### config.mk
export PLATFORM = ihp-sg13g2
export DESIGN_NAME = bist_pattern_gen
export DESIGN_NICKNAME = d
export VERILOG_FILES = /design/src/rtl/bist_pattern_gen.sv
export SDC_FILE = /design/constraint.sdc
export NUM_CORES = 1
export LEC_CHECK = 0
export BUFFER_PORTS_ARGS = -buffer_cell sg13g2_buf_4
export CAP_MARGIN = 20
export CORE_UTILIZATION = 54
export DETAILED_ROUTE_END_ITERATION = 8
export PLACE_DENSITY = 0.89
export SYNTH_ARGS = -nofsm -noshare
export SYNTH_HDL_FRONTEND = slang
export SYNTH_SLANG_ARGS = --single-unit
### constraint.sdc
create_clock -name clk -period 1.35 [get_ports clk]
set_clock_uncertainty 0.15 [all_clocks]
set_input_delay 0.2025 -clock clk [delete_from_list [all_inputs] [get_ports clk]]
set_output_delay 0.2025 -clock clk [all_outputs]
set_load 0.02 [all_outputs]
### src/rtl/bist_pattern_gen.sv
// bist_pattern_gen
//
// Built-in self-test wrapper for a small combinational circuit-under-test.
// An on-chip Galois LFSR drives the CUT pattern bus. A MISR compacts the CUT
// response bus into a signature, and that signature is compared against a
// golden value.
//
// State table:
//   state    | meaning
//   ---------+--------------------------------------------------------------
//   ST_IDLE  | waiting for start after reset; lfsr/sig/cnt hold
//   ST_RUN   | one pattern applied and one response absorbed per cycle
//   ST_DONE  | run complete; signature valid and held until the next start
//
// Ports:
//   clk        in   1      rising-edge clock
//   rst_n      in   1      synchronous active-low reset (aborts a run)
//   start      in   1      begin a run; sampled only in IDLE or DONE
//   golden     in   SIG_W  expected fault-free signature
//   pattin     out  PAT_W  pattern to the CUT (low bits of the LFSR)
//   pattout    in   RSP_W  CUT response, combinational from pattin
//   busy       out  1      high while running
//   done       out  1      high while the signature is final
//   signature  out  SIG_W  MISR contents
//   pass       out  1      done and signature matches golden

module bist_pattern_gen #(
  parameter int                 PAT_W     = 2,
  parameter int                 RSP_W     = 1,
  parameter int                 LFSR_W    = 8,
  parameter logic [LFSR_W-1:0]  LFSR_TAPS = 8'h1D,
  parameter logic [LFSR_W-1:0]  SEED      = 8'h01,
  parameter int                 SIG_W     = 16,
  parameter logic [SIG_W-1:0]   MISR_POLY = 16'h1021,
  parameter int                 NUM_PATS  = 16
) (
  input  logic             clk,
  input  logic             rst_n,
  input  logic             start,
  input  logic [SIG_W-1:0] golden,
  output logic [PAT_W-1:0] pattin,
  input  logic [RSP_W-1:0] pattout,
  output logic             busy,
  output logic             done,
  output logic [SIG_W-1:0] signature,
  output logic             pass
);

  localparam int              CNT_W    = $clog2(NUM_PATS + 1);
  localparam logic [CNT_W-1:0] LAST_CNT = CNT_W'(NUM_PATS - 1);

  typedef enum logic [1:0] {
    ST_IDLE = 2'd0,
    ST_RUN  = 2'd1,
    ST_DONE = 2'd2
  } state_t;

  state_t            r_state;
  state_t            w_state_nxt;
  logic              w_load;
  logic [LFSR_W-1:0] r_lfsr;
  logic [LFSR_W-1:0] w_lfsr_nxt;
  logic [SIG_W-1:0]  r_sig;
  logic [SIG_W-1:0]  w_sig_nxt;
  logic [CNT_W-1:0]  r_cnt;
  logic              r_busy;
  logic              r_done;

  always_comb begin
    w_state_nxt = r_state;
    w_load      = 1'b0;
    case (r_state)
      ST_IDLE: begin
        if (start) begin
          w_state_nxt = ST_RUN;
          w_load      = 1'b1;
        end
      end
      ST_RUN: begin
        if (r_cnt == LAST_CNT) begin
          w_state_nxt = ST_DONE;
        end
      end
      ST_DONE: begin
        if (start) begin
          w_state_nxt = ST_RUN;
          w_load      = 1'b1;
        end
      end
      default: begin
        w_state_nxt = ST_IDLE;
      end
    endcase
  end

  // An all-zero LFSR would never leave zero, so it is reseeded instead.
  always_comb begin
    if (r_lfsr == '0) begin
      w_lfsr_nxt = SEED;
    end else begin
      w_lfsr_nxt = {r_lfsr[LFSR_W-2:0], 1'b0} ^ (r_lfsr[LFSR_W-1] ? LFSR_TAPS : '0);
    end
  end

  always_comb begin
    w_sig_nxt = {r_sig[SIG_W-2:0], 1'b0}
              ^ (r_sig[SIG_W-1] ? MISR_POLY : '0)
              ^ SIG_W'(pattout);
  end

  always_ff @(posedge clk) begin
    if (!rst_n) begin
      r_state <= ST_IDLE;
      r_lfsr  <= SEED;
      r_sig   <= '0;
      r_cnt   <= '0;
      r_busy  <= 1'b0;
      r_done  <= 1'b0;
    end else begin
      r_state <= w_state_nxt;
      r_busy  <= (w_state_nxt == ST_RUN);
      r_done  <= (w_state_nxt == ST_DONE);
      if (w_load) begin
        r_lfsr <= SEED;
        r_sig  <= '0;
        r_cnt  <= '0;
      end else if (r_state == ST_RUN) begin
        r_lfsr <= w_lfsr_nxt;
        r_sig  <= w_sig_nxt;
        r_cnt  <= r_cnt + CNT_W'(1);
      end
    end
  end

  assign pattin    = r_lfsr[PAT_W-1:0];
  assign busy      = r_busy;
  assign done      = r_done;
  assign signature = r_sig;
  assign pass      = r_done && (r_sig == golden);

endmodule
# After elaboration in Yosys (flattened, before gate mapping)
# Cells that the tools add are included.
# word_totals
regBits,33
input_bits,20
output_inout_bits,21
elab_cells,30
# classes
n_addsub,1
n_eq_ne,6
mux,8
bitwise,4
n_reduce_logical,5
# ops
cell,count
$eq A16 B16 Y1,1
$xor A16 B1 Y16,1
$xor A16 B13 Y16,1
$mux W13,1
$logic_not A8 Y1,1
$mux W8,1
$xor A8 B5 Y8,1
$add A5 B1 Y5 const B,1
$eq A5 B4 Y1 const B,1
$mux W5,1
$eq A2 B1 Y1 const B,2
$eq A2 B2 Y1 const B,2
$mux W2,2
$pmux W2 S2,1
$reduce_or A2 Y1,2
$logic_not A2 Y1,1
$mux W1,2
$logic_and A1 B1 Y1,1
$not A1 Y1,1

# Depth between registers and ports, before layout
# Gate-level depths: netlist of the first run.
# depth
word_depth,4
depth_mapped,5

# Worst setup path after synthesis of the first run
# OpenSTA, ideal clock, no wires.
# synth_timing
path_type,register to output
startpoint,"register r_sig[15], in the netlist signature[15]"
endpoint,output port pass
t_arrival_ns,0.862
setup_slack_ns,0.136
path_stages_with_launch,5
cell_sequence,dfrbpq_1 -> xor2_1 -> nor4_2 -> nand4_1 -> nor4_2
# synth_between
elab_chain_len,2
# synth_rtl
element,line,source
"start, declared",63,logic [SIG_W-1:0] r_sig;
"start signal, assigned",129,r_sig <= w_sig_nxt;
$eq A16 B16 Y1,139,assign pass = r_done && (r_sig == golden);
$logic_and A1 B1 Y1,139,
"end, declared",46,output logic pass
# No other way between the ends.

# Final worst setup path of the first run
# layout_timing
startpoint,"register r_sig[4], in the netlist signature[4]"
endpoint,output port pass
# The elaborated chain is that of the path after synthesis.

==> results of run 1 <==
## cell usage in the layout, fill, tap and decap left out
| cell | netlist | final |
|---|---|---|
| dfrbpq_2 | 0 | 10 |
| dlygate4sd3_1 | 0 | 1 |
| or4_1 | 1 | 1 |
| a22oi_1 | 1 | 1 |
| nor3_1 | 6 | 6 |
| and2_1 | 1 | 1 |
| buf_2 | 5 | 2 |
| nor2b_1 | 1 | 1 |
| nand4_1 | 6 | 6 |
| nand3_1 | 1 | 1 |
| buf_4 | 1 | 49 |
| xor2_1 | 13 | 13 |
| nor4_2 | 2 | 2 |
| nand2_2 | 1 | 1 |
| o21ai_1 | 3 | 3 |
| nor2_1 | 18 | 18 |
| nor4_1 | 1 | 1 |
| buf_1 | 15 | 15 |
| inv_1 | 0 | 1 |
| nand2b_1 | 2 | 2 |
| a21oi_1 | 18 | 18 |
| tiehi | 1 | 31 |
| dfrbpq_1 | 31 | 21 |
| nand2_1 | 38 | 38 |
| xnor2_1 | 13 | 13 |
| nor2b_2 | 1 | 1 |
## sequential cells by signal, indices dropped and copies added (netlist names)
name / count
r_lfsr: 8
r_cnt: 5
signature: 16
r_state: 1
busy: 1
## worst min path at each step
| stage | from | endpoint | slack [ns] | cells after the start |
|---|---|---|---|---|
| floorplan | r_lfsr[5]$_SDFFE_PP0P_ | r_lfsr[6]$_SDFFE_PP0P_ | 0.13 | 2 |
| global placement | r_cnt[4]$_SDFFE_PP0P_ | r_cnt[4]$_SDFFE_PP0P_ | 0.15 | 2 |
| detailed placement | r_cnt[4]$_SDFFE_PP0P_ | r_cnt[4]$_SDFFE_PP0P_ | 0.16 | 2 |
| CTS | pattout | signature[0]$_SDFFE_PP0P_ | 0.07 | 4 |
| global route | pattout | signature[0]$_SDFFE_PP0P_ | 0.06 | 4 |
| finish | pattout | signature[0]$_SDFFE_PP0P_ | 0.08 | 4 |
## synthesized netlist by cell type
library cell	count
nor2_1	18
buf_2	5
nand3_1	1
nor4_1	1
buf_4	1
nand2_2	1
xor2_1	13
tiehi	1
or4_1	1
nor3_1	6
nor4_2	2
o21ai_1	3
buf_1	15
nor2b_2	1
xnor2_1	13
a22oi_1	1
nand2b_1	2
nand2_1	38
a21oi_1	18
buf_8	2
dfrbpq_1	31
nor2b_1	1
nand4_1	6
and2_1	1
## worst reg2reg max path, stage delays in order, from the launching register on
cell	delay, ns
dfrbpq_1	0.22
nor2b_2	0.21
buf_2	0.16
buf_2	0.13
nor2_1	0.05
nor3_1	0.10
## kinds of logic after synthesis
kind of cell / count (synthesis) / synth area share
AND/OR/NAND/NOR: 79 / 0.222
flip-flops: 31 / 0.509
XOR/XNOR: 26 / 0.126
buffers and inverters: 23 / 0.0723
AO/OA/AOI/OAI: 22 / 0.0675
other: 1 / 0.00243
## power by group
part | switching (mW) | internal (mW)
sequential | 0.0123 | 1.26
combinational | 0.0847 | 0.0773
clock | 0.202 | 0.245
total | 0.299 | 1.59
## layout make-up
| cell class | instances | area, um^2 |
|---|---|---|
| tie cells | 31 | 225 |
| repair buffers | 58 | 724 |
| clock buffers | 9 | 131 |
| flip-flops and latches | 31 | 1540 |
| clock inverters | 1 | 5.44 |
| fillers | 228 | 1440 |
| multi-input cells | 127 | 1240 |
## through the flow
step / std cells / setup TNS [ns]
finish: 257 / -0.0777
global route: 257 / -0.158
CTS: 257 / -0.0783
detailed placement: 244 / 0
global placement: 244 / 0
floorplan: 212 / 0
## timing repair
item                                    CTS  global route
hold endpoints to repair                  1             0
gates resized for setup                  10             0
pin swaps                                 9             0
endpoints found under the setup margin    1             1
setup buffers                             2             0
hold buffers                              1             0
## per-layer routing
layer   global-route usage  vias to the layer above  share of wire
Metal2               0.188                      571           0.55
Metal1                   -                      726              -
Metal4                   0                        3          0.025
Metal5                   0                        -        0.00076
Metal3              0.0918                       29           0.42
==> out/metrics.csv, run 1 <==
metric;value;unit
grt_max_degree;9;
hpwlAfterDp;4.20;mm
max_stage_delay;0.22;ns
overflow;0;
crit_type;flop to output pin;
routabilityCongestion;0.508;
vias_per_cell;5.17;
fmax;0.700;GHz
p_leak;119;nW
clk_latency;0.22;ns
setup_viol;1;
dp_slack;0.0323;ns
crit_cells;4;
drv_fanout;0;
finalNetCount;278;
fp-row-count;19;
place_area;3680;um^2
hold_viol;0;
die-area;12000;um^2
outcome;finished, violations left;
min_path_type;input pin to flop;
wl_per_cell;20.5;um
rsz0062_at_grt;yes;
grt_pass1_vias;1359;
drtIter0Drc;92;
synth_top_area_frac;0.509;
cts_sinks;31;
maxCapViolCount;0;
r2r_end;signature[0]$_SDFFE_PP0P_;
antenna_cells;0;
crit_family;simple AND/OR/NAND/NOR gates;
start_util;0.562;
whs;0.0757;ns
fin_crit;1.43;ns
synth_area_leaders;dfrbpq_1 (51%), nand2_1 (9.2%), xnor2_1 (6.3%);
p_per_area;488;nW/um^2
fin_area;3860;um^2
drtAntennaViolNets;0;
antenna_found_initial;0;
crit_buf_inv;1;
yosysSeqAreaShare;0.509;
slowest_stage;nand4_1;
worstPathRequired;1.00;ns
areaGrowthSynthToFinish;29.5;%
wl_metal4;134;um
wl_metal2;2.92;mm
nWellTaps;0;
crit_path_start;signature[4]$_SDFFE_PP0P_;
io_pins;41;
grt.total_usage;0.0665;
cts_tree;done;
ys_ff_latch;31;
drv_slew;0;
finalWorstSetupSlack;-0.0777;ns
ctsLongestPathBuffers;2;
arrival;1.08;ns
crit_chain;xnor2_1 > nand4_1 > nor4_2 > buf_4;
die_w;109;um
endpoint;pass;
grt_first_pass_wirelength;8.76;mm
relSlewSlack;0.925;
dr_total_vias;1329;
core_area;5310;um^2
final_core_util;0.728;
tightest_slew;0.189;ns
start_kind;flop;
crit_fanout;2;
drc;0;
synth_warnings;1;
r2r_start;busy$_SDFF_PN0_;
violations;negative setup slack;
synth.avg_cell_area;16.4;um^2
netlist_area;2980;um^2
period_share;1.06;
reg2regPathDepth;5;
power;1.89;mW
postSynthCellCount;182;
cts-root-buf;buf_4;
synth_cell_types;24;
metal3_wirelength;2.22;mm
first_pass_iters;4;
numCtsBuffers;9;
ir_worst_vdd;0.00473;V
ff2ff_setup_slack;0.21;ns
synth_top_area_cell;dfrbpq_1;
drive_gt1_frac;0.253;
clk_pin_slew_worst_paths;0.04;ns
io_buffers;40;
htree_num_levels;3;
die_h;109;um
end_kind;output pin;
routed_wl;5.28;mm
No activity file was read; power rests on OpenSTA's default activity.
==> inputs of run 2 (changes only) <==
Settings changed: ABC_AREA from default to 1.
==> run 2 against run 1 <==
Net effect:
- the flow still finishes with violations (negative setup slack)
- sequential power up 4%
- clock power up 4%
- utilization up 1.6 points
- largest power group unchanged
- highest routed layer is now Metal4
==> out/metrics.csv, run 2 <==
metric;value;unit;change
outcome;finished, violations left;;unchanged
violations;negative setup slack;;unchanged
grt_first_pass_wirelength;9.25;mm;was 8.76 mm
final_cell_mix;buf_4 (48), tiehi (31), a21oi_1 (28), o21ai_1 (26);;was buf_4 (49), nand2_1 (38), tiehi (31), dfrbpq_1 (21)
max_stage_delay;0.20;ns;was 0.22 ns
p_leak;110;nW;was 119 nW
ctsLongestPathBuffers;2;;unchanged
finalWorstSetupSlack;-0.00949;ns;was -0.0777 ns
arrival;1.01;ns;was 1.08 ns
fin_crit;1.36;ns;was 1.43 ns
areaGrowthSynthToFinish;29.3;%;was 29.5%
fin_area;4020;um^2;was 3860 um^2
whs;0.0453;ns;was 0.0757 ns
synthFlopType;dfrbpq_1;;unchanged
drv_fanout;0;;unchanged
rsz0062_at_grt;yes;;unchanged
fmax;0.736;GHz;was 0.700 GHz
grt.total_usage;0.0694;;was 0.0665
start_util;0.575;;was 0.562
power;2.03;mW;was 1.89 mW
crit_type;flop to output pin;;unchanged
relSlewSlack;0.933;;was 0.925
period_share;1.01;;was 1.06
clk_pin_slew_worst_paths;0.04;ns;about the same
antenna_found_initial;0;;unchanged
p_per_area;505;nW/um^2;was 488 nW/um^2
drc;0;;unchanged
clk_latency;0.22;ns;about the same
dp_slack;0.149;ns;was 0.0323 ns
drtIter0Drc;67;;was 92
hold_viol;0;;unchanged
synth_top_area_cell;dfrbpq_1;;unchanged
synth.avg_cell_area;14.1;um^2;was 16.4 um^2
first_pass_iters;4;;unchanged
routed_wl;5.69;mm;was 5.28 mm
cts-root-buf;buf_4;;unchanged
synth_area_leaders;dfrbpq_1 (49%), a21oi_1 (8.2%), o21ai_1 (7.6%);;was dfrbpq_1 (51%), nand2_1 (9.2%), xnor2_1 (6.3%)
min_path_type;input pin to flop;;unchanged
maxCapViolCount;0;;unchanged
drv_slew;0;;unchanged
nWellTaps;0;;unchanged
crit_fanout;3;;was 2
cts_tree;done;;unchanged
wl_per_cell;19.5;um;was 20.5 um
io_pins;41;;unchanged
antenna_cells;0;;unchanged
htree_num_levels;3;;unchanged
finalNetCount;313;;was 278
hpwlAfterDp;4.45;mm;was 4.20 mm
fp-row-count;19;;unchanged
crit_chain;inv_1 > nand2_1 > nand2_1 > nor2_2 > nand2_1 > nor2_1 > nor2b_2 > buf_8;;was xnor2_1 > nand4_1 > nor4_2 > buf_4
ir_worst_vdd;0.00390;V;was 0.00473 V
io_buffers;40;;unchanged
start_kind;flop;;unchanged
synth_cell_types;23;;was 24
numCtsBuffers;9;;unchanged
mostFrequentLayoutCell;buf_4;;unchanged
netlist_area;3110;um^2;was 2980 um^2
tns;-0.00949;ns;was -0.0777 ns
die_h;111;um;was 109 um
end_kind;output pin;;unchanged
worstPathRequired;1.00;ns;about the same
core_area;5410;um^2;was 5310 um^2
setup_viol;1;;unchanged
ys_ff_latch;31;;unchanged
drive_gt1_frac;0.277;;was 0.253
yosysSeqAreaShare;0.488;;was 0.509
cts_sinks;31;;unchanged
synth_warnings;1;;unchanged
grt_pass1_vias;1496;;was 1359
postSynthCellCount;220;;was 182
routabilityCongestion;0.451;;was 0.508
dr_total_vias;1521;;was 1329
yosysMostFrequentCell;dfrbpq_1;;was nand2_1
place_area;3790;um^2;was 3680 um^2
tightest_slew;0.169;ns;was 0.189 ns
synthTopCellsByCount;dfrbpq_1 (31), a21oi_1 (28), nor2_1 (27);;was nand2_1 (38), dfrbpq_1 (31), a21oi_1 (18), nor2_1 (18), buf_1 (15)
grt_max_degree;9;;unchanged
overflow;0;;unchanged
die-area;12300;um^2;was 12000 um^2
vias_per_cell;5.21;;was 5.17
slowest_stage;dfrbpq_2;;was nand4_1
critPathMostFrequentCell;nand2_1;;
drtAntennaViolNets;0;;unchanged
die_w;111;um;was 109 um
largest_register_ffs;16;;unchanged
synth_top_area_frac;0.488;;was 0.509
-- run 2: changes by cell type in the layout (fill, tap and decap cells not counted), sizes merged, moves of 10 or more --
cell   before  now
inv         1   29
o21ai       3   26
nand2      39   24
xor2       13    1
nor2       18   29
a21oi      18   28
-- run 2: area by class of cell --
class                      count  area, um^2
clock inverter                 1        5.44
tie                           31         225
timing repair buffer          54         702
clock buffer                   9         131
sequential                    31        1540
inverter                      28         163
fill                         249        1390
multi-input combinational    138        1250
-- run 2: what timing repair did --
action	4_1_cts	5_1_grt
setup buffers	0	2
endpoints found under the setup margin	1	1
endpoints found under the hold margin	2	0
pin swaps	0	4
hold buffers	1	0
cloned	0	0
resized for setup	12	13
-- run 2: metrics by stage --
stage	utilization	std cells
finish	0.744	292
detailed placement	0.701	279
global route	0.744	292
global placement	0.701	279
floorplan	-	250
CTS	0.734	290
-- run 2: cells by family (layout without fill, tap and decap cells) --
group,count (synthesis),after routing,share of synthesized area
other cells,1,31,0.00233
compound gates,54,54,0.157
simple gates,75,75,0.195
buf+inv,50,92,0.115
xor+xnor,9,9,0.0420
flops,31,31,0.488
-- run 2: worst max-delay path: cells and delay by family (launching register included) --
family / cells / cell delay, ns
simple gates: 6 / 0.45
buf+inv: 2 / 0.15
flops: 1 / 0.20
-- run 2: report_power, final --
group | total, mW | internal [mW] | switching [mW]
Sequential | 1.33 | 1.30 | 0.0285
Combinational | 0.238 | 0.109 | 0.129
Clock | 0.464 | 0.245 | 0.218
-- run 2: layer usage --
metal   track usage  vias to the layer above  wire, um
Metal5            0                        -         0
Metal4            0                        0       164
Metal3        0.101                       38      2200
Metal2        0.188                      660      3330
Metal1            -                      823         -
-- run 2: path summary, 6_finish.rpt --
check	slack [ns]	from	to	cells past startpoint
setup / recovery	-0.009	signature[12]$_SDFFE_PP0P_	pass	8
hold reg to reg	0.15	r_cnt[4]$_SDFFE_PP0P_	r_cnt[4]$_SDFFE_PP0P_	2
hold / removal	0.05	start	busy$_SDFF_PN0_	3
setup reg to reg	0.20	busy$_SDFF_PN0_	r_lfsr[4]$_SDFFE_PP0P_	6
==> inputs of run 3 (changes only) <==
Settings changed: CORE_UTILIZATION 54 to 30, PLACE_DENSITY 0.89 to default, PLACE_DENSITY_LB_ADDON from default to 0.08.
==> run 3 against run 2 <==
Net effect:
- the run now ends clean
- combinational power increased by 6%
- critical endpoint unchanged
- register-to-register slack better by 0.04 ns
- count of clock-buffer cells in the layout unchanged
- die area grew 52%
- power grew 0.65%
- final area is 3.8% higher
- via count fell by 3.9%
- worst hold slack worse by 0.011 ns
- cell count increased by 5.5%
- sequential power about the same
- critical path type unchanged
- sequential share of layout area fell by 1.4 points
- global-route usage decreased by 2.5 points
==> out/metrics.csv, run 3 (synthesis results as in run 2) <==
metric;value;unit;change
p_leak;373;nW;was 110 nW
crit_fanout;5;;was 3
tightest_slew;0.177;ns;was 0.169 ns
wl_per_cell;19.0;um;was 19.5 um
whs;0.0345;ns;was 0.0453 ns
relSlewSlack;0.930;;was 0.933
arrival;0.95;ns;was 1.01 ns
ir_worst_vdd;0.00652;V;was 0.00390 V
fin_area;4180;um^2;was 4020 um^2
outcome;finished, final reports clean;;was finished, violations left
period_share;0.965;;was 1.01
grt_first_pass_wirelength;9.06;mm;was 9.25 mm
start_util;0.313;;was 0.575
antenna_found_initial;0;;unchanged
areaGrowthSynthToFinish;34.3;%;was 29.3%
fp-row-count;26;;was 19
grt_pass1_vias;1474;;was 1496
routed_wl;5.87;mm;was 5.69 mm
vias_per_cell;4.74;;was 5.21
rsz0062_at_grt;yes;;unchanged
core_area;9950;um^2;was 5410 um^2
drive_gt1_frac;0.295;;was 0.277
start_kind;flop;;unchanged
clk_latency;0.22;ns;about the same
drtAntennaViolNets;0;;unchanged
final_core_util;0.420;;was 0.744
power;2.04;mW;was 2.03 mW
routabilityCongestion;0.481;;was 0.451
drtIter0Drc;60;;was 67
die_h;137;um;was 111 um
cts-root-buf;buf_4;;unchanged
cts_tree;done;;unchanged
drv_fanout;0;;unchanged
p_per_area;489;nW/um^2;was 505 nW/um^2
place_area;3820;um^2;was 3790 um^2
tns;0;ns;was -0.00949 ns
io_pins;41;;unchanged
nFillCells;672;;was 249
crit_type;flop to output pin;;unchanged
setup_viol;0;;was 1
die-area;18700;um^2;was 12300 um^2
largest_register_ffs;16;;unchanged
htree_num_levels;3;;unchanged
grt_max_degree;9;;unchanged
ctsLongestPathBuffers;2;;unchanged
die_w;137;um;was 111 um
final_cell_mix;buf_4 (48), tiehi (31), a21oi_1 (27), buf_1 (27), o21ai_1 (26);;was buf_4 (48), tiehi (31), a21oi_1 (28), o21ai_1 (26)
io_buffers;40;;unchanged
clk_pin_slew_worst_paths;0.04;ns;about the same
antenna_cells;0;;unchanged
maxCapViolCount;0;;unchanged
hold_viol;0;;unchanged
overflow;0;;unchanged
end_kind;output pin;;unchanged
worstPathRequired;1.00;ns;about the same
layoutNonFillerInstCount;308;;was 292
dp_slack;0.150;ns;was 0.149 ns
numCtsBuffers;9;;unchanged
mostFrequentLayoutCell;buf_4;;unchanged
nWellTaps;0;;unchanged
finalWorstSetupSlack;0.0472;ns;was -0.00949 ns
placedCellCount;283;;was 279
finalNetCount;329;;was 313
fin_crit;1.30;ns;was 1.36 ns
fmax;0.768;GHz;was 0.736 GHz
dr_total_vias;1461;;was 1521
cts_sinks;31;;unchanged
grt.total_usage;0.0448;;was 0.0694
drv_slew;0;;unchanged
first_pass_iters;4;;unchanged
drc;0;;unchanged
min_path_type;input pin to flop;;unchanged
hpwlAfterDp;4.55;mm;was 4.45 mm
==> run 3: path summary, 6_finish.rpt <==
check | slack, ns | end | start | cells after the start
worst max register to register | 0.24 | signature[11]$_SDFFE_PP0P_ | busy$_SDFF_PN0_ | 6
worst min register to register | 0.15 | r_cnt[4]$_SDFFE_PP0P_ | r_cnt[4]$_SDFFE_PP0P_ | 2
worst max-delay path | 0.05 | pass | signature[7]$_SDFFE_PP0P_ | 7
worst min-delay path | 0.03 | busy$_SDFF_PN0_ | start | 3
==> run 3: power by group <==
part | internal (mW) | switching, mW | total (mW)
clock network | 0.245 | 0.219 | 0.464
logic | 0.119 | 0.135 | 0.253
registers | 1.30 | 0.0264 | 1.33
==> run 3: layout make-up <==
cell class	count	area, um^2	area share
clock inverter	1	5.44	0.00130
inverter	28	171	0.0408
tie	31	225	0.0538
multi-input combinational	138	1280	0.307
clock buffer	9	131	0.0313
sequential	31	1540	0.370
timing repair buffer	70	820	0.196
==> run 3: per-layer routing <==
metal | up-vias | global-route usage | wire [um]
Metal2 | 598 | 0.115 | 3270
Metal1 | 857 | - | -
Metal4 | 0 | 0 | 18
Metal5 | - | 0 | 0
Metal3 | 6 | 0.0698 | 2580
==> run 3: repair_timing <==
item	CTS	global route
hold buffers	1	0
resized for setup	6	29
endpoints found under the hold margin	2	0
pin swaps	1	5
setup buffers	2	12
setup endpoints to repair	1	1
==> run 3: critical path, cell delays in order (launching register included) <==
cell	delay (ns)
dfrbpq_2	0.21
nor2b_1	0.08
nor2_1	0.07
nand2_2	0.07
nor2_2	0.05
nand3_1	0.09
nor2b_2	0.07
buf_8	0.09
